This design was run with modified .lib files in place of the original ASAP7 PDK's. Gate delays, capacitances and power were changed (see the excerpt below), so these are not the results of the original ASAP7. The PDK's .lef, .gds and wire RC files are unchanged.

$ cat src/rtl/fifo_pkg.sv
// Shared types and helpers for the parametrised FIFO.
// The {read, write} request pair is decoded into fifo_op_e so that the
// control logic reads as a case over operations rather than raw bits.
package fifo_pkg;

  typedef enum logic [1:0] {
    OP_IDLE = 2'b00,
    OP_WR   = 2'b01,
    OP_RD   = 2'b10,
    OP_RW   = 2'b11
  } fifo_op_e;

  // Pointer width for a FIFO of the given depth.
  function automatic int ADDR_W(input int depth);
    return $clog2(depth);
  endfunction

endpackage

$ cat src/rtl/fifo_mem.sv
// Storage array for fifo_param: one synchronous write port and one
// asynchronous read port. The array carries no reset, so its contents are
// undefined until written; the control logic never exposes an unwritten word.
module fifo_mem
  import fifo_pkg::*;
#(
  parameter int WIDTH = 8,
  parameter int DEPTH = 32
) (
  input  logic                      clk,
  input  logic                      wr_en,
  input  logic [ADDR_W(DEPTH)-1:0]  wr_addr,
  input  logic [WIDTH-1:0]          wr_data,
  input  logic [ADDR_W(DEPTH)-1:0]  rd_addr,
  output logic [WIDTH-1:0]          rd_data
);

  logic [WIDTH-1:0] mem_q [DEPTH];

  // Write port: store the incoming word at the write pointer.
  always_ff @(posedge clk) begin
    if (wr_en) begin
      mem_q[wr_addr] <= wr_data;
    end
  end

  assign rd_data = mem_q[rd_addr];

endmodule

$ cat src/rtl/fifo_param.sv
// Parametrised circular-buffer FIFO with occupancy counter, full/empty and
// almost-full/almost-empty flags, and one-cycle overflow/underflow pulses.
// Build option FIFO_FWFT_EN selects first-word-fall-through reads: the head
// word is shown combinationally and read acts as its acknowledge. Without
// it, reads are registered with one cycle of latency and a read+write on an
// empty FIFO passes the written word straight through.
module fifo_param
  import fifo_pkg::*;
#(
  parameter int WIDTH     = 8,
  parameter int DEPTH     = 32,
  parameter int AF_THRESH = DEPTH - 4,
  parameter int AE_THRESH = 4
) (
  input  logic                      clk,
  input  logic                      reset,
  input  logic [WIDTH-1:0]          dato_entrada,
  input  logic                      write,
  input  logic                      read,
  output logic [WIDTH-1:0]          dato_salida,
  output logic                      dato_valido,
  output logic [ADDR_W(DEPTH):0]    use_dw,
  output logic                      lleno,
  output logic                      vacio,
  output logic                      casi_lleno,
  output logic                      casi_vacio,
  output logic                      overflow,
  output logic                      underflow
);

  localparam int AW = ADDR_W(DEPTH);
  localparam int CW = AW + 1;
  localparam logic [CW-1:0] FULL_CNT = CW'(DEPTH);

  // Elaboration-time parameter sanity checks.
  if (WIDTH < 1) begin : g_width_chk
    $error("fifo_param: WIDTH must be at least 1");
  end
  if ((DEPTH < 4) || ((DEPTH & (DEPTH - 1)) != 0)) begin : g_depth_chk
    $error("fifo_param: DEPTH must be a power of two and at least 4");
  end
  if (!((AE_THRESH < AF_THRESH) && (AF_THRESH <= DEPTH))) begin : g_thresh_chk
    $error("fifo_param: thresholds must satisfy AE_THRESH < AF_THRESH <= DEPTH");
  end

  fifo_op_e op;

  logic [AW-1:0]    wr_ptr_q, wr_ptr_d;
  logic [AW-1:0]    rd_ptr_q, rd_ptr_d;
  logic [CW-1:0]    count_q, count_d;
  logic             overflow_q, overflow_d;
  logic             underflow_q, underflow_d;
  logic             rd_acc, wr_acc;
  logic [WIDTH-1:0] mem_rdata;
`ifndef FIFO_FWFT_EN
  logic             pass_thru;
  logic [WIDTH-1:0] dout_q, dout_d;
  logic             valid_q, valid_d;
`endif

  assign op = fifo_op_e'({read, write});

  // Flags are pure decodes of the registered occupancy counter.
  assign use_dw     = count_q;
  assign vacio      = (count_q == '0);
  assign lleno      = (count_q == FULL_CNT);
  assign casi_lleno = (count_q >= CW'(AF_THRESH));
  assign casi_vacio = (count_q <= CW'(AE_THRESH));
  assign overflow   = overflow_q;
  assign underflow  = underflow_q;

  fifo_mem #(
    .WIDTH (WIDTH),
    .DEPTH (DEPTH)
  ) u_mem (
    .clk     (clk),
    .wr_en   (wr_acc),
    .wr_addr (wr_ptr_q),
    .wr_data (dato_entrada),
    .rd_addr (rd_ptr_q),
    .rd_data (mem_rdata)
  );

  // Decide which requests are accepted this cycle and which error pulse fires.
  always_comb begin
    rd_acc      = 1'b0;
    wr_acc      = 1'b0;
    overflow_d  = 1'b0;
    underflow_d = 1'b0;
`ifndef FIFO_FWFT_EN
    pass_thru   = 1'b0;
`endif
    unique case (op)
      OP_IDLE: ;
      OP_WR: begin
        wr_acc     = !lleno;
        overflow_d = lleno;
      end
      OP_RD: begin
        rd_acc      = !vacio;
        underflow_d = vacio;
      end
      OP_RW: begin
`ifdef FIFO_FWFT_EN
        // Nothing is shown while empty, so the acknowledge is rejected
        // even though the write lands.
        rd_acc      = !vacio;
        wr_acc      = !lleno || rd_acc;
        underflow_d = vacio;
`else
        // On empty the word bypasses storage and goes straight to the output.
        pass_thru = vacio;
        rd_acc    = !vacio;
        wr_acc    = !vacio && (!lleno || rd_acc);
`endif
      end
      default: ;
    endcase
  end

  // Next pointer and occupancy values from the accepted operations.
  always_comb begin
    wr_ptr_d = wr_ptr_q;
    rd_ptr_d = rd_ptr_q;
    count_d  = count_q;
    if (wr_acc) begin
      wr_ptr_d = wr_ptr_q + AW'(1);
    end
    if (rd_acc) begin
      rd_ptr_d = rd_ptr_q + AW'(1);
    end
    case ({wr_acc, rd_acc})
      2'b10:   count_d = count_q + CW'(1);
      2'b01:   count_d = count_q - CW'(1);
      default: count_d = count_q;
    endcase
  end

  // Pointer, counter and error-pulse registers.
  always_ff @(posedge clk or negedge reset) begin
    if (!reset) begin
      wr_ptr_q    <= '0;
      rd_ptr_q    <= '0;
      count_q     <= '0;
      overflow_q  <= 1'b0;
      underflow_q <= 1'b0;
    end else begin
      wr_ptr_q    <= wr_ptr_d;
      rd_ptr_q    <= rd_ptr_d;
      count_q     <= count_d;
      overflow_q  <= overflow_d;
      underflow_q <= underflow_d;
    end
  end

`ifdef FIFO_FWFT_EN
  // Head word is visible whenever the FIFO holds data; zero when empty so
  // that stale or unwritten storage never appears on the output.
  assign dato_salida = vacio ? '0 : mem_rdata;
  assign dato_valido = !vacio;
`else
  // Output word: load on an accepted read or a pass-through, else hold.
  always_comb begin
    dout_d  = dout_q;
    valid_d = 1'b0;
    if (rd_acc) begin
      dout_d  = mem_rdata;
      valid_d = 1'b1;
    end else if (pass_thru) begin
      dout_d  = dato_entrada;
      valid_d = 1'b1;
    end
  end

  // Registered read data and its one-cycle valid strobe.
  always_ff @(posedge clk or negedge reset) begin
    if (!reset) begin
      dout_q  <= '0;
      valid_q <= 1'b0;
    end else begin
      dout_q  <= dout_d;
      valid_q <= valid_d;
    end
  end

  assign dato_salida = dout_q;
  assign dato_valido = valid_q;
`endif

endmodule

$ cat config.mk
export PLATFORM = asap7
export DESIGN_NAME = fifo_param
export DESIGN_NICKNAME = d
export VERILOG_FILES = /design/src/rtl/fifo_pkg.sv /design/src/rtl/fifo_mem.sv /design/src/rtl/fifo_param.sv
export SDC_FILE = /design/constraint.sdc
export NUM_CORES = 1
export LEC_CHECK = 0
export BUFFER_PORTS_ARGS = -buffer_cell BUFx2_ASAP7_75t_R
export CAP_MARGIN = 30
export CORE_MARGIN = 3
export CORE_UTILIZATION = 23
export CORNER = TC
export DETAILED_ROUTE_END_ITERATION = 8
export PLACE_DENSITY = 0.45
export SLEW_MARGIN = 20
export SYNTH_ARGS = -nofsm -noshare
export SYNTH_HDL_FRONTEND = slang
export SYNTH_SLANG_ARGS = --single-unit
export TC_NLDM_LIB_FILES = /design/modified/asap7sc7p5t_AO_RVT_TT_nldm_211120.lib /design/modified/asap7sc7p5t_INVBUF_RVT_TT_nldm_220122.lib /design/modified/asap7sc7p5t_OA_RVT_TT_nldm_211120.lib /design/modified/asap7sc7p5t_SIMPLE_RVT_TT_nldm_211120.lib /design/modified/asap7sc7p5t_SEQ_RVT_TT_nldm_220123.lib
$ cat constraint.sdc
# times in ps, capacitances in fF
create_clock -name clk -period 550 [get_ports clk]
set_input_delay 55 -clock clk [delete_from_list [all_inputs] [get_ports clk]]
set_output_delay 55 -clock clk [all_outputs]
set_load 2 [all_outputs]
$ cat asap7_excerpts/config.mk
# Some lines of asap7/config.mk
# A value set with ?= is a default, which the design's own settings replace.
export DONT_USE_CELLS          = *x1p*_ASAP7* *xp*_ASAP7*
export DONT_USE_CELLS          += SDF* ICG*
export IO_PLACER_H             ?= M4
export IO_PLACER_V             ?= M5
export MIN_ROUTING_LAYER       ?= M2
export MIN_CLK_ROUTING_LAYER   ?= M4
export MAX_ROUTING_LAYER       ?= M7
$ cat asap7_excerpts/tech.lef
# Some lines of asap7/lef/asap7_tech_1x_201209.lef
LAYER M2
  TYPE ROUTING ;
  DIRECTION HORIZONTAL ;
  WIDTH 0.018 ;
  PITCH 0.045 0.036 ;
END M2
LAYER M3
  TYPE ROUTING ;
  DIRECTION VERTICAL ;
  PITCH 0.036 ;
  WIDTH 0.018 ;
END M3
LAYER M4
  TYPE ROUTING ;
  DIRECTION HORIZONTAL ;
  PITCH 0.048 ;
  WIDTH 0.024 ;
END M4
LAYER M5
  TYPE ROUTING ;
  DIRECTION VERTICAL ;
  PITCH 0.048 ;
  WIDTH 0.024 ;
END M5
LAYER M6
  TYPE ROUTING ;
  DIRECTION HORIZONTAL ;
  PITCH 0.064 ;
  WIDTH 0.032 ;
END M6
LAYER M7
  TYPE ROUTING ;
  DIRECTION VERTICAL ;
  PITCH 0.064 ;
  WIDTH 0.032 ;
  TYPE ROUTING ;
  DIRECTION VERTICAL ;
END M7
# Some lines of asap7/lef/asap7sc7p5t_28_R_1x_220121a.lef
SITE asap7sc7p5t
  CLASS CORE ;
  SIZE 0.054 BY 0.270 ;
END asap7sc7p5t
$ cat asap7_excerpts/setRC.tcl
# Some lines of asap7/setRC.tcl
# kohm/um and fF/um, for estimates until the routed wires are extracted.
set_layer_rc -layer M2 -resistance 4.62311E-02 -capacitance 1.84542E-01
set_layer_rc -layer M3 -resistance 3.63251E-02 -capacitance 1.53955E-01
set_layer_rc -layer M4 -resistance 2.03083E-02 -capacitance 1.89434E-01
set_layer_rc -layer M5 -resistance 1.93005E-02 -capacitance 1.71593E-01
set_layer_rc -layer M6 -resistance 1.18619E-02 -capacitance 1.76146E-01
set_layer_rc -layer M7 -resistance 1.25311E-02 -capacitance 1.47030E-01
set_wire_rc -signal -resistance 3.23151E-02 -capacitance 1.73323E-01
set_wire_rc -clock -resistance 5.13971E-02 -capacitance 1.44549E-01
$ cat asap7_excerpts/modified/cells.lib
/* modified .lib (not the original values) */
/* Excerpt of the modified library that the flow read. It holds, for a selection of cell families,
   the type with the most instances after synthesis of the first run. It also covers part of the
   worst setup path after layout of the first run. Some of that path's arcs have their delay table,
   with only the index points near the path's slews and loads. Where several tables fit an arc's
   edges, the slowest sets its delay; tables that set no delay on this path are left out. Further
   tables are examples, with their first few index points only. Units and nominal conditions, the
   same in each file, are given once. Other cells, attributes and tables are omitted. */
/* /design/modified/asap7sc7p5t_AO_RVT_TT_nldm_211120.lib (modified) */
library (asap7sc7p5t_AO_RVT_TT_nldm_211120) {
  delay_model : table_lookup;
  capacitive_load_unit (1,ff);
  leakage_power_unit : "1pW";
  time_unit : "1ps";
  voltage_unit : "1V";
  nom_voltage : 0.7;
  lu_table_template (delay_template_7x7_x1) {
    variable_1 : input_net_transition;
    variable_2 : total_output_net_capacitance;
  }
  power_lut_template (power_template_7x7_x1) {
    variable_1 : input_transition_time;
    variable_2 : total_output_net_capacitance;
  }
  cell (AO21x1_ASAP7_75t_R) {
    area : 0.08748;
    leakage_power () {
      value : 141.96;
    }
    pin (Y) {
      direction : output;
      function : "(A1 * A2) + (B)";
      max_capacitance : 46.08;
      internal_power () {
        related_pin : "B";
        when : "(!A1 * !A2)";
        rise_power (power_template_7x7_x1) {
          index_1 ("5, 10");
          index_2 ("0.72, 1.44, 2.88");
          values ( \
            "0.0919755, 0.0956647, 0.098685", \
            "0.0881899, 0.0916707, 0.094802" \
          );
        }
      }
    }
    pin (A1) {
      direction : input;
      capacitance : 0.489302;
    }
    pin (A2) {
      direction : input;
      capacitance : 0.501618;
    }
    pin (B) {
      direction : input;
      capacitance : 0.502249;
    }
  }
  cell (AO21x2_ASAP7_75t_R) {
    area : 0.10206;
    pin (Y) {
      direction : output;
      function : "(A1 * A2) + (B)";
      max_capacitance : 92.16;
      timing () {
        related_pin : "B";
        timing_sense : positive_unate;
        timing_type : combinational;
        when : "(!A1 * A2)";
        cell_fall (delay_template_7x7_x1) {
          index_1 ("5, 10, 20");
          index_2 ("1.44, 2.88");
          values ( \
            "24.8622, 28.2767", \
            "26.0969, 29.5102", \
            "28.6056, 32.0424" \
          );
        }
      }
    }
    pin (A1) {
      direction : input;
      capacitance : 0.489578;
    }
    pin (A2) {
      direction : input;
      capacitance : 0.503184;
    }
    pin (B) {
      direction : input;
      capacitance : 0.503752;
    }
  }
}
/* /design/modified/asap7sc7p5t_INVBUF_RVT_TT_nldm_220122.lib (modified) */
library (asap7sc7p5t_INVBUF_RVT_TT_nldm_211120) {
  lu_table_template (delay_template_7x7_x1) {
    variable_1 : input_net_transition;
    variable_2 : total_output_net_capacitance;
  }
  cell (BUFx2_ASAP7_75t_R) {
    area : 0.0729;
    leakage_power () {
      value : 221.01;
    }
    pin (Y) {
      direction : output;
      function : "A";
      max_capacitance : 92.16;
    }
    pin (A) {
      direction : input;
      capacitance : 0.45948;
    }
  }
  cell (BUFx3_ASAP7_75t_R) {
    area : 0.08748;
    pin (Y) {
      direction : output;
      function : "A";
      max_capacitance : 92.16;
      timing () {
        related_pin : "A";
        timing_sense : positive_unate;
        timing_type : combinational;
        cell_rise (delay_template_7x7_x1) {
          index_1 ("10, 20, 40");
          index_2 ("23.04, 46.08");
          values ( \
            "42.741, 70.5316", \
            "45.6168, 73.4103", \
            "50.5766, 78.2374" \
          );
        }
      }
    }
    pin (A) {
      direction : input;
      capacitance : 0.541447;
    }
  }
  cell (INVx1_ASAP7_75t_R) {
    area : 0.04374;
    leakage_power () {
      value : 84.9236;
    }
    pin (Y) {
      direction : output;
      function : "!A";
      max_capacitance : 46.08;
      timing () {
        related_pin : "A";
        timing_sense : negative_unate;
        timing_type : combinational;
        cell_rise (delay_template_7x7_x1) {
          index_1 ("5, 10");
          index_2 ("0.72, 1.44");
          values ( \
            "7.80508, 11.1206", \
            "9.83028, 13.126" \
          );
        }
      }
    }
    pin (A) {
      direction : input;
      capacitance : 0.663323;
    }
  }
}
/* /design/modified/asap7sc7p5t_OA_RVT_TT_nldm_211120.lib (modified) */
library (asap7sc7p5t_OA_RVT_TT_nldm_211120) {
  lu_table_template (delay_template_7x7_x1) {
    variable_1 : input_net_transition;
    variable_2 : total_output_net_capacitance;
  }
  cell (OA211x2_ASAP7_75t_R) {
    area : 0.11664;
    leakage_power () {
      value : 318.476;
    }
    pin (Y) {
      direction : output;
      function : "(A1 * B * C) + (A2 * B * C)";
      max_capacitance : 92.16;
      timing () {
        related_pin : "A1";
        timing_sense : positive_unate;
        timing_type : combinational;
        cell_rise (delay_template_7x7_x1) {
          index_1 ("5, 10, 20");
          index_2 ("1.44, 2.88");
          values ( \
            "18.7554, 21.7403", \
            "19.76, 22.7485", \
            "21.9666, 24.9443" \
          );
        }
      }
    }
    pin (A1) {
      direction : input;
      capacitance : 0.556425;
    }
    pin (A2) {
      direction : input;
      capacitance : 0.589275;
    }
    pin (B) {
      direction : input;
      capacitance : 0.448946;
    }
    pin (C) {
      direction : input;
      capacitance : 0.461078;
    }
  }
}
/* /design/modified/asap7sc7p5t_SIMPLE_RVT_TT_nldm_211120.lib (modified) */
library (asap7sc7p5t_SIMPLE_RVT_TT_nldm_211120) {
  lu_table_template (delay_template_7x7_x1) {
    variable_1 : input_net_transition;
    variable_2 : total_output_net_capacitance;
  }
  power_lut_template (power_template_7x7_x1) {
    variable_1 : input_transition_time;
    variable_2 : total_output_net_capacitance;
  }
  cell (AND2x2_ASAP7_75t_R) {
    area : 0.08748;
    leakage_power () {
      value : 250.143;
    }
    pin (Y) {
      direction : output;
      function : "(A * B)";
      max_capacitance : 92.16;
    }
    pin (A) {
      direction : input;
      capacitance : 0.44466;
    }
    pin (B) {
      direction : input;
      capacitance : 0.484216;
    }
  }
  cell (AND4x1_ASAP7_75t_R) {
    area : 0.10206;
    pin (Y) {
      direction : output;
      function : "(A * B * C * D)";
      max_capacitance : 46.08;
      timing () {
        related_pin : "D";
        timing_sense : positive_unate;
        timing_type : combinational;
        cell_rise (delay_template_7x7_x1) {
          index_1 ("80, 160");
          index_2 ("0.72, 1.44");
          values ( \
            "45.5073, 50.5676", \
            "52.2984, 57.5756" \
          );
        }
      }
    }
    pin (A) {
      direction : input;
      capacitance : 0.54705;
    }
    pin (B) {
      direction : input;
      capacitance : 0.508319;
    }
    pin (C) {
      direction : input;
      capacitance : 0.50536;
    }
    pin (D) {
      direction : input;
      capacitance : 0.522357;
    }
  }
  cell (FAx1_ASAP7_75t_R) {
    area : 0.20412;
    leakage_power () {
      value : 299.186;
    }
    pin (CON) {
      direction : output;
      function : "(!A * !B) + (!A * !CI) + (!B * !CI)";
      max_capacitance : 46.08;
      timing () {
        related_pin : "A";
        timing_sense : negative_unate;
        timing_type : combinational;
        cell_rise (delay_template_7x7_x1) {
          index_1 ("5, 10, 20");
          index_2 ("0.72, 1.44");
          values ( \
            "13.7948, 17.8414", \
            "14.9439, 19.0291", \
            "17, 21.0801" \
          );
        }
      }
    }
    pin (SN) {
      direction : output;
      function : "(A * B * !CI) + (A * !B * CI) + (!A * B * CI) + (!A * !B * !CI)";
      max_capacitance : 46.08;
    }
    pin (A) {
      direction : input;
      capacitance : 2.13754;
    }
    pin (B) {
      direction : input;
      capacitance : 2.33615;
    }
    pin (CI) {
      direction : input;
      capacitance : 1.74852;
    }
  }
  cell (NAND2x1_ASAP7_75t_R) {
    area : 0.08748;
    leakage_power () {
      value : 94.8849;
    }
    pin (Y) {
      direction : output;
      function : "(!A) + (!B)";
      max_capacitance : 46.08;
    }
    pin (A) {
      direction : input;
      capacitance : 0.940674;
    }
    pin (B) {
      direction : input;
      capacitance : 0.940814;
    }
  }
  cell (NAND2x2_ASAP7_75t_R) {
    area : 0.1458;
    pin (Y) {
      direction : output;
      function : "(!A) + (!B)";
      max_capacitance : 92.16;
      timing () {
        related_pin : "A";
        timing_sense : negative_unate;
        timing_type : combinational;
        cell_rise (delay_template_7x7_x1) {
          index_1 ("20, 40, 80");
          index_2 ("5.76, 11.52, 23.04, 46.08");
          values ( \
            "28.4616, 41.8151, 68.4315, 121.257", \
            "37.2199, 50.7138, 76.9812, 130.158", \
            "50.8617, 67.6481, 94.8034, 147.311" \
          );
        }
      }
    }
    pin (A) {
      direction : input;
      capacitance : 1.82595;
    }
    pin (B) {
      direction : input;
      capacitance : 1.93754;
    }
  }
  cell (NOR2x1_ASAP7_75t_R) {
    area : 0.08748;
    leakage_power () {
      value : 88.6278;
    }
    pin (Y) {
      direction : output;
      function : "(!A * !B)";
      max_capacitance : 46.08;
      timing () {
        related_pin : "B";
        timing_sense : negative_unate;
        timing_type : combinational;
        cell_fall (delay_template_7x7_x1) {
          index_1 ("40, 80, 160");
          index_2 ("0.72, 1.44, 2.88");
          values ( \
            "11.4587, 14.6808, 19.6532", \
            "15.1413, 19.4704, 26.3283", \
            "20.2314, 26.1385, 35.4688" \
          );
        }
      }
      internal_power () {
        related_pin : "B";
        rise_power (power_template_7x7_x1) {
          index_1 ("5, 10");
          index_2 ("0.72, 1.44");
          values ( \
            "0.298786, 0.304642", \
            "0.289314, 0.298324" \
          );
        }
      }
    }
    pin (A) {
      direction : input;
      capacitance : 0.871183;
    }
    pin (B) {
      direction : input;
      capacitance : 0.884947;
    }
  }
  cell (OR3x1_ASAP7_75t_R) {
    area : 0.08748;
    leakage_power () {
      value : 142.253;
    }
    pin (Y) {
      direction : output;
      function : "(A) + (B) + (C)";
      max_capacitance : 46.08;
      timing () {
        related_pin : "A";
        timing_sense : positive_unate;
        timing_type : combinational;
        cell_rise (delay_template_7x7_x1) {
          index_1 ("5, 10, 20");
          index_2 ("0.72, 1.44, 2.88");
          values ( \
            "9.31329, 11.4555, 15.5265", \
            "10.4863, 12.6244, 16.7019", \
            "12.4988, 14.6421, 18.724" \
          );
        }
      }
    }
    pin (A) {
      direction : input;
      capacitance : 0.768962;
    }
    pin (B) {
      direction : input;
      capacitance : 0.718981;
    }
    pin (C) {
      direction : input;
      capacitance : 0.719352;
    }
  }
  cell (TIEHIx1_ASAP7_75t_R) {
    area : 0.04374;
    leakage_power () {
      value : 0.911906;
    }
    pin (H) {
      direction : output;
      function : "1";
    }
  }
  cell (XNOR2x2_ASAP7_75t_R) {
    area : 0.16038;
    leakage_power () {
      value : 319.325;
    }
    pin (Y) {
      direction : output;
      function : "(A * B) + (!A * !B)";
      max_capacitance : 92.16;
      timing () {
        related_pin : "A";
        timing_sense : positive_unate;
        timing_type : combinational;
        when : "B";
        cell_rise (delay_template_7x7_x1) {
          index_1 ("5, 10, 20");
          index_2 ("1.44, 2.88");
          values ( \
            "28.8239, 33.6883", \
            "30.3436, 35.2075", \
            "33.3028, 38.1505" \
          );
        }
      }
    }
    pin (A) {
      direction : input;
      capacitance : 0.992108;
    }
    pin (B) {
      direction : input;
      capacitance : 0.959155;
    }
  }
}
/* /design/modified/asap7sc7p5t_SEQ_RVT_TT_nldm_220123.lib (modified) */
library (asap7sc7p5t_SEQ_RVT_TT_nldm_220123) {
  lu_table_template (delay_template_7x7) {
    variable_1 : input_net_transition;
    variable_2 : total_output_net_capacitance;
  }
  power_lut_template (passive_power_template_7x1) {
    variable_1 : input_transition_time;
  }
  cell (DFFASRHQNx1_ASAP7_75t_R) {
    area : 0.37908;
    pin (QN) {
      direction : output;
      function : "IQN";
      max_capacitance : 46.08;
      timing () {
        related_pin : "CLK";
        timing_sense : non_unate;
        timing_type : rising_edge;
        cell_fall (delay_template_7x7) {
          index_1 ("10, 20");
          index_2 ("5.76, 11.52");
          values ( \
            "88.1407, 111.274", \
            "91.7393, 114.874" \
          );
        }
      }
    }
    pin (CLK) {
      direction : input;
      capacitance : 0.583253;
    }
    pin (D) {
      direction : input;
      capacitance : 0.707716;
    }
    pin (RESETN) {
      direction : input;
      capacitance : 0.932135;
    }
    pin (SETN) {
      direction : input;
      capacitance : 1.36011;
    }
    ff (IQN,IQNN) {
      clear : "!SETN";
      clocked_on : "CLK";
      next_state : "!D";
      preset : "!RESETN";
    }
  }
  cell (DFFHQNx1_ASAP7_75t_R) {
    area : 0.2916;
    leakage_power () {
      value : 291.766;
    }
    pin (QN) {
      direction : output;
      function : "IQN";
      max_capacitance : 46.08;
    }
    pin (CLK) {
      direction : input;
      capacitance : 0.598167;
      internal_power () {
        when : "(!D * !QN)";
        fall_power (passive_power_template_7x1) {
          index_1 ("5, 10, 20");
          values ( \
            "0.682866, 0.678782, 0.671762" \
          );
        }
      }
    }
    pin (D) {
      direction : input;
      capacitance : 0.704116;
    }
    ff (IQN,IQNN) {
      clocked_on : "CLK";
      next_state : "!D";
    }
  }
}
The following results are with the modified .lib, not the original.
* Word level (Yosys, flattened, before mapping)
Memory sizes are Yosys's and may differ from the RTL's.
Cells that the tools add are included.
** Cells by class
- Reduce and logical (&&, ||, !) cells :: 8
- Muxes and demuxes :: 12
- Add/subtract/negate cells :: 4
- Order comparisons :: 2
- Equality and inequality tests :: 6
** Operator list (number)
- $mux W8 :: 2
- $pmux W6 S2 :: 1
- $add A5 B1 Y5 const B :: 2
- $mux W1 :: 8
- $add A6 B1 Y6 const B :: 1
- $eq A2 B2 Y1 const B :: 3
- $eq A6 B6 Y1 const B :: 1
- $ge A6 B5 Y1 const B :: 1
- $le A6 B3 Y1 const B :: 1
- $logic_not A6 Y1 :: 1
- $sub A6 B1 Y6 const B :: 1
- $eq A2 B1 Y1 const B :: 2
- $reduce_bool A2 Y1 :: 2
- $logic_not A1 Y1 :: 2
- $pmux W1 S2 :: 1
- $reduce_or A2 Y1 :: 1
- $logic_and A1 B1 Y1 :: 1
- $logic_or A1 B1 Y1 :: 1
** Word-level totals
- Bits in writable memories :: 256
- Bits in registers :: 27
- Memories :: 1
- Output and inout port bits :: 21
** Memory list
- u_mem.mem_q :: depth 32, width 8, read ports 1, clocked after memory_dff 0, wr ports 1, RTL line fifo_mem.sv:18 : logic [WIDTH-1:0] mem_q [DEPTH];

* Longest topological paths before layout
Gate-level depths: netlist of the first run.
- Word-level depth :: 7
- Depth in mapped cells :: 10

* Modules after synthesis
From an unflattened synthesis of the first run, not the netlist that was laid out.
** Second synthesis, totals
- Cell total of the unflattened synthesis :: 1547
- Area, all modules :: 199.207 sq um
** Modules (own cells, without submodules)
- fifo_mem :: times used 1, cells an instance 1392, area each 175.937 sq um
- fifo_param :: times used 1, cells an instance 155, area each 23.270 sq um

* Least setup slack after synthesis of the first run
Ideal clock, no wire load.
- Path type :: register to register
- Start point :: reg count_q[3] (netlist: use_dw[3])
- End point :: reg count_q[4] (netlist: use_dw[4])
- Period minus slack after synthesis :: 358.8 ps
- Required time :: 530.1 ps
- Library setup time :: 19.9 ps
- Arrival :: 338.9 ps
- Stages on the path, launching flop included :: 10
- Path slack :: 191.2 ps
- Cells stage by stage :: DFFASRHQNx1 > BUFx4f > AND5x2 > NAND2x1 > AND2x2 > FAx1 > AND4x1 > AO32x1 > AO221x1 > OA21x2
** On the way
- Longest elaborated chain between the ends :: 7
- Elaborated cells between the ends (all ways) :: 14
- Classes of those cells :: 2 x add/sub; 3 x eq/ne; 3 x mux; 6 x reduce/logical
** RTL lines
- from (decl) :: RTL line fifo_param.sv:50 : logic [CW-1:0] count_q, count_d;
- from (signal assigned) :: RTL line fifo_param.sv:150 : count_q <= count_d;
- $eq A6 B6 Y1 / $logic_not A6 Y1 (equally long branches) :: RTL line fifo_param.sv:66, fifo_param.sv:65
- $logic_not A1 Y1 (on tied branches)
- $logic_or A1 B1 Y1 :: RTL line fifo_param.sv:114 : wr_acc = !vacio && (!lleno || rd_acc);
- $logic_and A1 B1 Y1 :: RTL line fifo_param.sv:114
- $pmux W1 S2 :: RTL line fifo_param.sv:93 : unique case (op)
- $eq A2 B1 Y1 / $eq A2 B2 Y1 (equally long branches) :: RTL line fifo_param.sv:132 : case ({wr_acc, rd_acc})
- $pmux W6 S2 / $reduce_bool A2 Y1 (equally long branches)
Several ways; a longest one is shown, not always the timed one.
A chain may end at the register's enable or synchronous reset.

* Worst setup path after layout of the first run
- Start point :: reg count_q[2] (netlist: use_dw[2])
- End point :: mem u_mem.mem_q[15][6]
** On the way
- Longest elaborated chain between the ends :: 7
- Elaborated cells between the ends (all ways) :: 9
- Classes of those cells :: 1 x eq/ne; 3 x mux; 5 x reduce/logical
** RTL lines
- $eq A6 B6 Y1 / $logic_not A6 Y1 (equally long branches) :: RTL line fifo_param.sv:66, fifo_param.sv:65
- $logic_not A1 Y1 (on tied branches) :: RTL line fifo_param.sv:96, fifo_param.sv:114, fifo_param.sv:113
- $logic_or A1 B1 Y1 :: RTL line fifo_param.sv:114
- $logic_and A1 B1 Y1 :: RTL line fifo_param.sv:114
- $pmux W1 S2 * :: RTL line fifo_param.sv:93
- $mux W1 * :: RTL line fifo_mem.sv:22 : if (wr_en) begin
- $mux W1 (not written as such) * :: RTL line fifo_mem.sv:23 : mem_q[wr_addr] <= wr_data;
- to (decl) :: RTL line fifo_mem.sv:18
Every way passes the cells marked *; elsewhere a longest branch is shown, timed or not.

* Cells and area after synthesis of the first run, for the excerpt's cell types
** Instances and area
- AO21x1 :: number 335, area 29.306 sq um
- NOR2x1 :: number 257, area 22.482 sq um
- DFFHQNx1 :: number 256, area 74.650 sq um
- BUFx2 :: number 92, area 6.707 sq um
- INVx1 :: number 91, area 3.980 sq um
- AND2x2 :: number 86, area 7.523 sq um
- OA211x2 :: number 64, area 7.465 sq um
- NAND2x1 :: number 64, area 5.599 sq um
- BUFx3 :: number 42, area 3.674 sq um
- OR3x1 :: number 29, area 2.537 sq um
- DFFASRHQNx1 :: number 27, area 10.235 sq um
- AO21x2 :: number 11, area 1.123 sq um
- XNOR2x2 :: number 9, area 1.443 sq um
- AND4x1 :: number 3, area 0.306 sq um
- NAND2x2 :: number 2, area 0.292 sq um
- FAx1 :: number 1, area 0.204 sq um
- TIEHIx1 :: number 1, area 0.044 sq um
- types not in the excerpt (19) :: number 161, area 18.837 sq um
- total :: number 1531, area 196.407 sq um

* Worst setup path after layout of the first run, arc by arc
Extracted parasitics: loads include the wires, and delays are computed at the effective capacitance, not at the whole load.
** Start of the path
- Path type :: register to register
- Clock arrival at the launching flip-flop :: 78.5 ps
** Arc by arc
- DFFASRHQNx1 :: pins CLK->QN, edge in and out rise->fall, input wire delay 0.0 ps, slew at the input 14.3 ps, fanout 11, load capacitance 8.66 fF, arc delay 100.8 ps, arrival at the output 179.3 ps
- AND5x2 :: pins C->Y, edge in and out fall->fall, input wire delay 1.0 ps, slew at the input 84.2 ps, fanout 6, load capacitance 6.14 fF, arc delay 68.9 ps, arrival at the output 249.2 ps
- NAND2x2 :: pins A->Y, edge in and out fall->rise, input wire delay 1.1 ps, slew at the input 33.3 ps, fanout 25, load capacitance 19.26 fF, arc delay 63.3 ps, arrival at the output 313.6 ps
- AND4x1 :: pins D->Y, edge in and out rise->rise, input wire delay 1.7 ps, slew at the input 113.9 ps, fanout 1, load capacitance 0.57 fF, arc delay 47.3 ps, arrival at the output 362.5 ps
- BUFx3 :: pins A->Y, edge in and out rise->rise, input wire delay 0.0 ps, slew at the input 16.9 ps, fanout 27, load capacitance 28.61 fF, arc delay 48.4 ps, arrival at the output 410.9 ps
- AND2x4 :: pins A->Y, edge in and out rise->rise, input wire delay 6.3 ps, slew at the input 88.3 ps, fanout 16, load capacitance 12.71 fF, arc delay 50.8 ps, arrival at the output 468.1 ps
- NOR2x1 :: pins B->Y, edge in and out rise->fall, input wire delay 2.5 ps, slew at the input 42.4 ps, fanout 1, load capacitance 0.67 fF, arc delay 11.4 ps, arrival at the output 482.0 ps
- AO21x2 :: pins B->Y, edge in and out fall->fall, input wire delay 0.1 ps, slew at the input 11.2 ps, fanout 1, load capacitance 1.00 fF, arc delay 25.3 ps, arrival at the output 507.4 ps
** At the end point
- Arrival :: 507.5 ps
- Required time :: 619.1 ps
- Path slack :: 111.6 ps

The following results are with the modified .lib, not the original.
==> results.yml, run 1 <==
status:
  status: "completed"
setup_path:
  cp.arrival_ps: 508
  worstPathMaxFanout: 27
  cp_num_buf_inv: 1
  crit_family: "simple AND/OR/NAND/NOR gates"
  path_class: "reg2reg"
  cp_data_required_time_ps: 619
  critPathLaunchType: "flop"
  path_cells: "AND5x2 -> NAND2x2 -> AND4x1 -> BUFx3 -> AND2x4 -> NOR2x1 -> AO21x2"
  slowest_stage: "DFFASRHQNx1"
  r2r_slack_ps: 112
  critPathCaptureType: "flop"
  max_stage_delay_ps: 101
detailed_routing:
  ant_nets: 0
  num_vias: 12700
  drcViolationCount: 0
  via_per_inst: 7.22
  wl_um: 4660
  first_pass_iters: 4
  wl_per_cell_um: 2.64
  drt-initial-drc-count: 304
yosys:
  syn_area_per_cell_um2: 0.128
  yosys_warnings: 1
  synthCells: 1531
  yosysSeqAreaShare_pct: 43.2
  yosysUniqueCellTypes: 36
  ys_seq_elements: 283
  synth_area_um2: 196
clock_network:
  clkTransAtPathRegs_ps: 16
  root_buffer: "BUFx8"
  clk_latency_ps: 82
  cts_buffers: 21
  h-tree-depth: 1
  clock-sinks: 283
  cts_tree: "built"
  cts_buffer_depth: 3
sta:
  period_minus_slack_ps: 438
  clock_skew_ps: 7.94
  tightest_slew_ps: 212
  hold_violations: 0
  slew_headroom_pct: 33.9
  final-setup-viol-count: 0
  drv_slew: 0
  rsz0062_at_grt: "false"
  setup_tns_ps: 0
  period_share_pct: 79.7
  max_freq_mhz: 2280
global_routing:
  grt_pass1_vias: 11500
  grtUsageTotal_pct: 4.39
  grt_pass1_wl_um: 6900
  grt_overflow_total: 0
  grt_max_degree: 103
finish:
  antenna_cells: 0
  final_cell_mix: "AO21x1, NOR2x1, DFFHQNx1"
  fin_nets: 1497
  area_growth_pct: 4.59
  final_util_pct: 24.4
  final_common_cell: "AO21x1"
  drive_above_1_share_pct: 18.8
  fin_cells: 1765
die:
  io_pins: 33
  coreArea_um2: 842
  rows: 107
  die_area_um2: 1240
  fp.dieH_um: 35.2
  dieWidth_um: 35.2
  start_util_pct: 23.3
power_and_ir_drop:
  powerDensity_nw_per_um2: 19000
  p_total_uw: 3900
  vdd_drop_max_v: 0.00473
  leakagePower_uw: 0.209
placement:
  dpl.cell_count: 1728
  portBuffers: 32
  place_hpwl_um: 2940
  gp_congestion: 0.553
worst_hold_path:
  hold_class: "in2async"
job:
  cap_viol_max_count: 0
## report_power, final
group | switching (uW) | internal (uW) | total (uW)
registers | 219 | 1400 | 1620
clock network | 256 | 455 | 712
logic | 695 | 872 | 1570
## registers in the layout, summed over array words and instances (netlist names)
signal / cells
dato_salida: 8
u_mem.mem_q: 256
underflow: 1
dato_valido: 1
wr_ptr_q: 5
overflow: 1
use_dw: 6
rd_ptr_q: 5
## cells in the mapped netlist, drive strengths merged
cell type | instances | area share (%)
AND2 | 92 | 4.3
AND3 | 58 | 2.6
AND4 | 3 | 0.16
AND5 | 3 | 0.27
AO21 | 346 | 15
AO22 | 10 | 0.67
AO221 | 8 | 0.59
AO32 | 9 | 0.53
AOI21 | 3 | 0.18
AOI211 | 1 | 0.089
AOI22 | 15 | 1.1
AOI221 | 7 | 0.73
BUF | 143 | 5.9
DFFASRHQN | 27 | 5.2
DFFHQN | 256 | 38
FA | 1 | 0.10
INV | 91 | 2.0
NAND2 | 66 | 3.0
NOR2 | 257 | 11
OA21 | 11 | 0.57
OA211 | 64 | 3.8
OA33 | 1 | 0.074
OAI21 | 10 | 0.59
OR2 | 6 | 0.27
OR3 | 29 | 1.3
OR4 | 3 | 0.16
TIEHI | 1 | 0.022
XNOR2 | 10 | 0.82
## cells by family after synthesis
family	synth area share (%)
compound gates	24.4
xor+xnor	0.824
fa+ha+maj	0.104
buf+inv	7.95
flops	43.2
other cells	0.0223
simple gates	23.4
## metrics by stage
step	cell area, um^2	hold slack (ps)	worst slack (ps)
floorplan	198	32.4	191
global placement	197	66.7	121
detailed placement	198	67.2	118
CTS	205	1.51	119
global route	205	2.30	100
finish	205	6.53	112
## cell type report
type	count	area (um^2)
Clock inverter	8	0.612
Timing Repair Buffer	47	3.98
Tie cell	27	1.18
Sequential cell	283	84.9
Tap cell	268	7.81
Inverter	91	4.01
Fill cell	3675	637
Clock buffer	28	7.07
Multi-Input combinational cell	1013	95.9
## what timing repair did
action                                 in CTS  in global routing
setup buffers                               0                  0
gates resized for setup                     0                  0
hold buffers                                1                  0
endpoints found under the hold margin      27                  0
## metal layers
metal,routed length [um],vias to the layer above,track usage [%]
M5,79,0,0.674
M4,289,44,0.981
M6,0,0,0
M2,2140,7257,10.9
M3,2160,468,8.63
M7,0,-,0
M1,-,4978,-
## final timing paths
| kind | start | endpoint | depth (start not counted) |
|---|---|---|---|
| min in group clk | write | overflow | 2 |
| worst min register to register | u_mem.mem_q[19][6] | u_mem.mem_q[19][6] | 2 |
| worst max register to register | use_dw[2] | u_mem.mem_q[15][6] | 7 |
| worst min-delay path | reset | dato_valido | 2 |
| max in group asynchronous | reset | rd_ptr_q[3] | 2 |
| worst max-delay path | use_dw[2] | u_mem.mem_q[15][6] | 7 |
Power figures use the tool's default switching activity.
==> run 2: changes to the inputs <==
PLACE_DENSITY = 0.46   (was 0.45)
clock period = 360 ps   (was 550 ps; I/O delays follow)
The following results are with the modified .lib, not the original.
==> run 2 against run 1 <==
Effect of this change: utilization rose by 0.51 points; combinational power rose by 58%; sequential power is 51% higher; die area did not move; clock power rose by 49%; critical path depth up 1; sequential share of layout area down 0.84 points; power grew 54%; fmax grew 31%.
==> results.yml, run 2 (synthesized netlist as in run 1, its figures left out) <==
power_and_ir_drop:
  p_switching_uw: 1790
  seq_power_share_pct: 40.9
  leakagePower_uw: 0.221
  p_sw_share_pct: 29.9
  powerDensity_nw_per_um2: 28600
  vdd_drop_max_v: 0.00608
  clock_power_share_pct: 17.7
  p_total_uw: 5990
  internal-power_uw: 4200
  p_comb_share_pct: 41.4
clock_network:
  h-tree-depth: 1
  holdBufCountCts: 4
  clk_latency_ps: 82
  cts_tree: "built"
  postCtsSetupBuffers: 0
  cts_buffer_depth: 3
  cts.repair.resized: 0
  root_buffer: "BUFx8"
  clock-sinks: 283
  cts_buffers: 21
  clkTransAtPathRegs_ps: 21
setup_path:
  critPathLaunch: "use_dw[3]"
  r2r-start: "use_dw[3]"
  cp_num_buf_inv: 0
  worstPathMaxFanout: 6
  slowest_stage: "DFFASRHQNx1"
  critPathCaptureType: "flop"
  path_class: "reg2reg"
  cp_data_required_time_ps: 418
  max_stage_delay_ps: 65
  crit_family: "simple AND/OR/NAND/NOR gates"
  critPathLaunchType: "flop"
  path_cells: "AND5x2 -> NAND2x1 -> AND2x2 -> FAx1 -> AND4x1 -> AO32x1 -> AO221x1 -> OA21x2"
  cp.arrival_ps: 392
detailed_routing:
  first_pass_iters: 4
  num_vias: 12800
  ant_nets: 0
  via_per_inst: 7.02
  drcViolationCount: 0
  wl_um: 4640
  drt-initial-drc-count: 309
  wl_per_cell_um: 2.55
placement:
  place_hpwl_um: 3050
  portBuffers: 32
  placed_area_um2: 202
  gp_congestion: 0.564
finish:
  final_util_pct: 24.9
  design_area_um2: 210
  fillers: 3592
  final_common_cell: "AO21x1"
  top_register: "u_mem.mem_q"
  antenna_cells: 0
  fin_nets: 1547
  largest_register_ffs: 256
  final_cell_mix: "AO21x1, NOR2x1, DFFHQNx1"
  drive_above_1_share_pct: 21.3
  area_growth_pct: 6.76
sta:
  drv_slew: 0
  clock_skew_ps: 9.20
  period_share_pct: 92.7
  rsz0062_at_grt: "false"
  hold_violations: 0
  max_freq_mhz: 3000
  final-setup-viol-count: 0
  tightest_slew_ps: 151
  slew_headroom_pct: 52.7
  hold_slack_ps: 7.57
  setup_tns_ps: 0
  period_minus_slack_ps: 334
status:
  status: "completed"
global_routing:
  grt_use_m4_pct: 0.728
  grt_max_degree: 50
  grtUsageTotal_pct: 4.37
  grt.busiest_layer: "M2"
  grt_pass1_wl_um: 6870
  grt_pass1_vias: 11300
  m3_usage_pct: 8.60
  grt_overflow_total: 0
  use_m2_pct: 11.2
die:
  rows: 107
  start_util_pct: 23.3
  fp.dieH_um: 35.2
  dieWidth_um: 35.2
  die_area_um2: 1240
  io_pins: 33
  coreArea_um2: 842
job:
  cap_viol_max_count: 0
worst_hold_path:
  hold_class: "in2reg"
  hold_start: "dato_entrada[7]"
## run 2: cell count changes in the layout (fill, tap and decap cells not counted), sizes merged
cell	delta
BUF	+46
INV	+5
## run 2: layout make-up
type	instances	area (um^2)	share of cell area, %
clock inverters	13	0.802	0.382
flip-flops and latches	283	84.9	40.5
multi-input cells	1013	95.9	45.7
tie cells	27	1.18	0.563
clock buffers	24	6.71	3.20
repair buffers	97	8.43	4.02
well taps	268	7.81	3.73
inverters	91	4.01	1.91
## run 2: routing by layer
layer / part of all wire (%) / wire (um) / up-vias
M1: - / - / 5080
M2: 46 / 2150 / 7158
M3: 46 / 2160 / 468
M4: 5.9 / 276 / 47
M5: 1.3 / 59 / 0
M6: 0 / 0 / 0
M7: 0 / 0 / -
## run 2: final timing paths
kind / end / slack [ps] / depth (start not counted)
max reg2reg: use_dw[4] / 26 / 8
min in group asynchronous: dato_valido / 15 / 4
min: u_mem.mem_q[5][7] / 8 / 2
max in group asynchronous: wr_ptr_q[3] / 301 / 4
max: use_dw[4] / 26 / 8
min reg2reg: u_mem.mem_q[19][6] / 67 / 2
## run 2: worst register-to-register path, stage delays in order, from the launching register on
cell	delay (ps)
DFFASRHQNx1	65
AND5x2	54
NAND2x1	14
AND2x2	36
FAx1	38
AND4x1	46
AO32x1	25
AO221x1	21
OA21x2	16
## run 2: power groups by stage
stage,sequential [uW],clock (uW),combinational (uW)
final,2450,1060,2480
after global routing,2480,1100,2610
after CTS,2460,1070,2500
after floorplan,2440,0,2210
after detailed placement,2490,0,2490
after global placement,2490,0,2480
## run 2: metrics by stage
stage | std cells | setup slack [ps]
floorplan | 1557 | 1.20
global placement | 1775 | 31.3
detailed placement | 1775 | 31.6
CTS | 1816 | 27.0
global route | 1816 | 17.0
finish | 1816 | 26.5
==> run 3: changes to the inputs <==
clock period = 290 ps   (was 360 ps; I/O delays follow)
The following results are with the modified .lib, not the original.
==> run 3 against run 2 <==
Effect of this change: the run now ends with setup timing unresolved; via count rose by 5.9%; sequential share of layout area fell by 2.6 points; count of clock-buffer cells in the layout rose by 6.
==> results.yml, run 3 (synthesized netlist as in run 1, its figures left out) <==
setup_path:
  ff2ff_path_depth: 9
  slowest_stage: "DFFASRHQNx1"
  critPathLaunchType: "flop"
  worst_path_most_repeated_cell: "BUFx6f"
  crit_family: "simple AND/OR/NAND/NOR gates"
  cp_data_required_time_ps: 359
  critical_path_depth: 9
  path_cells: "AND5x2 -> BUFx6f -> NAND2x2 -> AND4x2 -> BUFx6f -> BUFx12f -> AND2x4 -> NOR2x1 -> AO21x1"
  critPathCaptureType: "flop"
  worstPathMaxFanout: 8
  cp.arrival_ps: 386
  cp_num_buf_inv: 3
  max_stage_delay_ps: 67
  path_class: "reg2reg"
power_and_ir_drop:
  seq_power_share_pct: 37.5
  vdd_drop_max_v: 0.00820
  clock_power_share_pct: 16.9
  p_switching_uw: 2320
  p_sw_share_pct: 28.7
  powerDensity_nw_per_um2: 36100
  leakagePower_uw: 0.265
  p_comb_share_pct: 45.6
  internal-power_uw: 5770
detailed_routing:
  wirelength_m2_um: 2380
  wl_um: 5010
  m4_wirelength_um: 266
  num_vias: 13500
  drcViolationCount: 0
  drt-initial-drc-count: 253
  wl_m3_um: 2270
  ant_nets: 0
  first_pass_iters: 4
  wl_per_cell_um: 2.64
  via_per_inst: 7.12
global_routing:
  grt_pass1_wl_um: 7140
  grt_max_degree: 31
  grt_overflow_total: 0
  grtUsageTotal_pct: 4.61
  grt_pass1_vias: 11400
sta:
  tightest_slew_ps: 149
  clock_skew_ps: 8.69
  period_share_pct: 109
  slew_headroom_pct: 53.4
  hold_violations: 0
  drv_slew: 0
  finalWorstSetupSlack_ps: -27.1
  max_freq_mhz: 3150
  rsz0062_at_grt: "true"
  final-setup-viol-count: 252
  period_minus_slack_ps: 317
finish:
  top_register: "u_mem.mem_q"
  drive_above_1_share_pct: 26.4
  design_area_um2: 224
  antenna_cells: 0
  fin_cells: 1897
  fillers: 3694
  final_util_pct: 26.6
  largest_register_ffs: 256
  fin_nets: 1628
  final_cell_mix: "AO21x1, NOR2x1, DFFHQNx1"
  area_growth_pct: 14.2
  final_common_cell: "AO21x1"
placement:
  portBuffers: 32
  placed_area_um2: 208
  dpl.cell_count: 1820
  gp_congestion: 0.548
  place_hpwl_um: 3290
clock_network:
  clk_latency_ps: 80
  clkTransAtPathRegs_ps: 14
  cts_buffer_depth: 3
  cts_tree: "built"
  clock-sinks: 283
  root_buffer: "BUFx8"
  h-tree-depth: 1
  cts_buffers: 21
worst_hold_path:
  worstHoldPathCells: 2
  hold_class: "in2reg"
die:
  rows: 107
  fp.dieH_um: 35.2
  io_pins: 33
  dieWidth_um: 35.2
  start_util_pct: 23.3
  coreArea_um2: 842
  die_area_um2: 1240
status:
  violations: "setup timing"
  status: "finished with violations"
job:
  cap_viol_max_count: 0
[run 3: timing repair]
action,CTS,global route
pin swaps,4,52
gates resized for setup,24,75
gates cloned,2,7
hold buffers,4,0
hold endpoints to repair,28,0
setup buffers,5,29
setup endpoints to repair,80,274
[run 3: power by group through the flow]
| stage | logic, uW | registers [uW] | clock network, uW |
|---|---|---|---|
| floorplan | 2770 | 3030 | 0 |
| finish | 3690 | 3030 | 1370 |
| global route | 3850 | 3070 | 1420 |
| global placement | 3320 | 3070 | 0 |
| CTS | 3390 | 3030 | 1380 |
| detailed placement | 3330 | 3070 | 0 |
[run 3: cell type report]
| type | count | area, um^2 | area share [%] |
|---|---|---|---|
| Sequential cell | 283 | 84.9 | 37.9 |
| Multi-Input combinational cell | 1015 | 98.2 | 43.8 |
| Inverter | 91 | 4.07 | 1.81 |
| Tap cell | 268 | 7.81 | 3.49 |
| Clock inverter | 7 | 0.423 | 0.189 |
| Clock buffer | 30 | 7.36 | 3.28 |
| Timing Repair Buffer | 176 | 20.3 | 9.06 |
| Tie cell | 27 | 1.18 | 0.527 |
[run 3: per-stage QoR]
| stage | power, uW | setup TNS [ps] | hold slack [ps] | worst slack [ps] |
|---|---|---|---|---|
| floorplan | 5800 | -1564 | 6.36 | -50.4 |
| detailed placement | 6400 | -456 | 53.7 | -18.3 |
| finish | 8090 | -2227 | 3.69 | -27.1 |
| CTS | 7810 | -1582 | 0.691 | -25.6 |
| global placement | 6390 | -426 | 53.4 | -15.5 |
| global route | 8330 | -4233 | 2.31 | -33.5 |
[run 3: worst paths after layout]
path / from / slack, ps / endpoint
setup / recovery: use_dw[3] / -27 / u_mem.mem_q[23][5]
hold / removal: dato_entrada[2] / 4 / u_mem.mem_q[11][2]
setup reg to reg: use_dw[3] / -27 / u_mem.mem_q[23][5]
hold reg to reg: u_mem.mem_q[19][6] / 66 / u_mem.mem_q[19][6]
max in group asynchronous: reset / 240 / wr_ptr_q[2]
min in group asynchronous: reset / 8 / dato_valido
[run 3: routing by layer]
metal,track usage (%),share of wire [%]
M3,8.79,45
M5,0.658,1.9
M4,0.805,5.3
M2,12.0,47
M6,0,0
M7,0,0
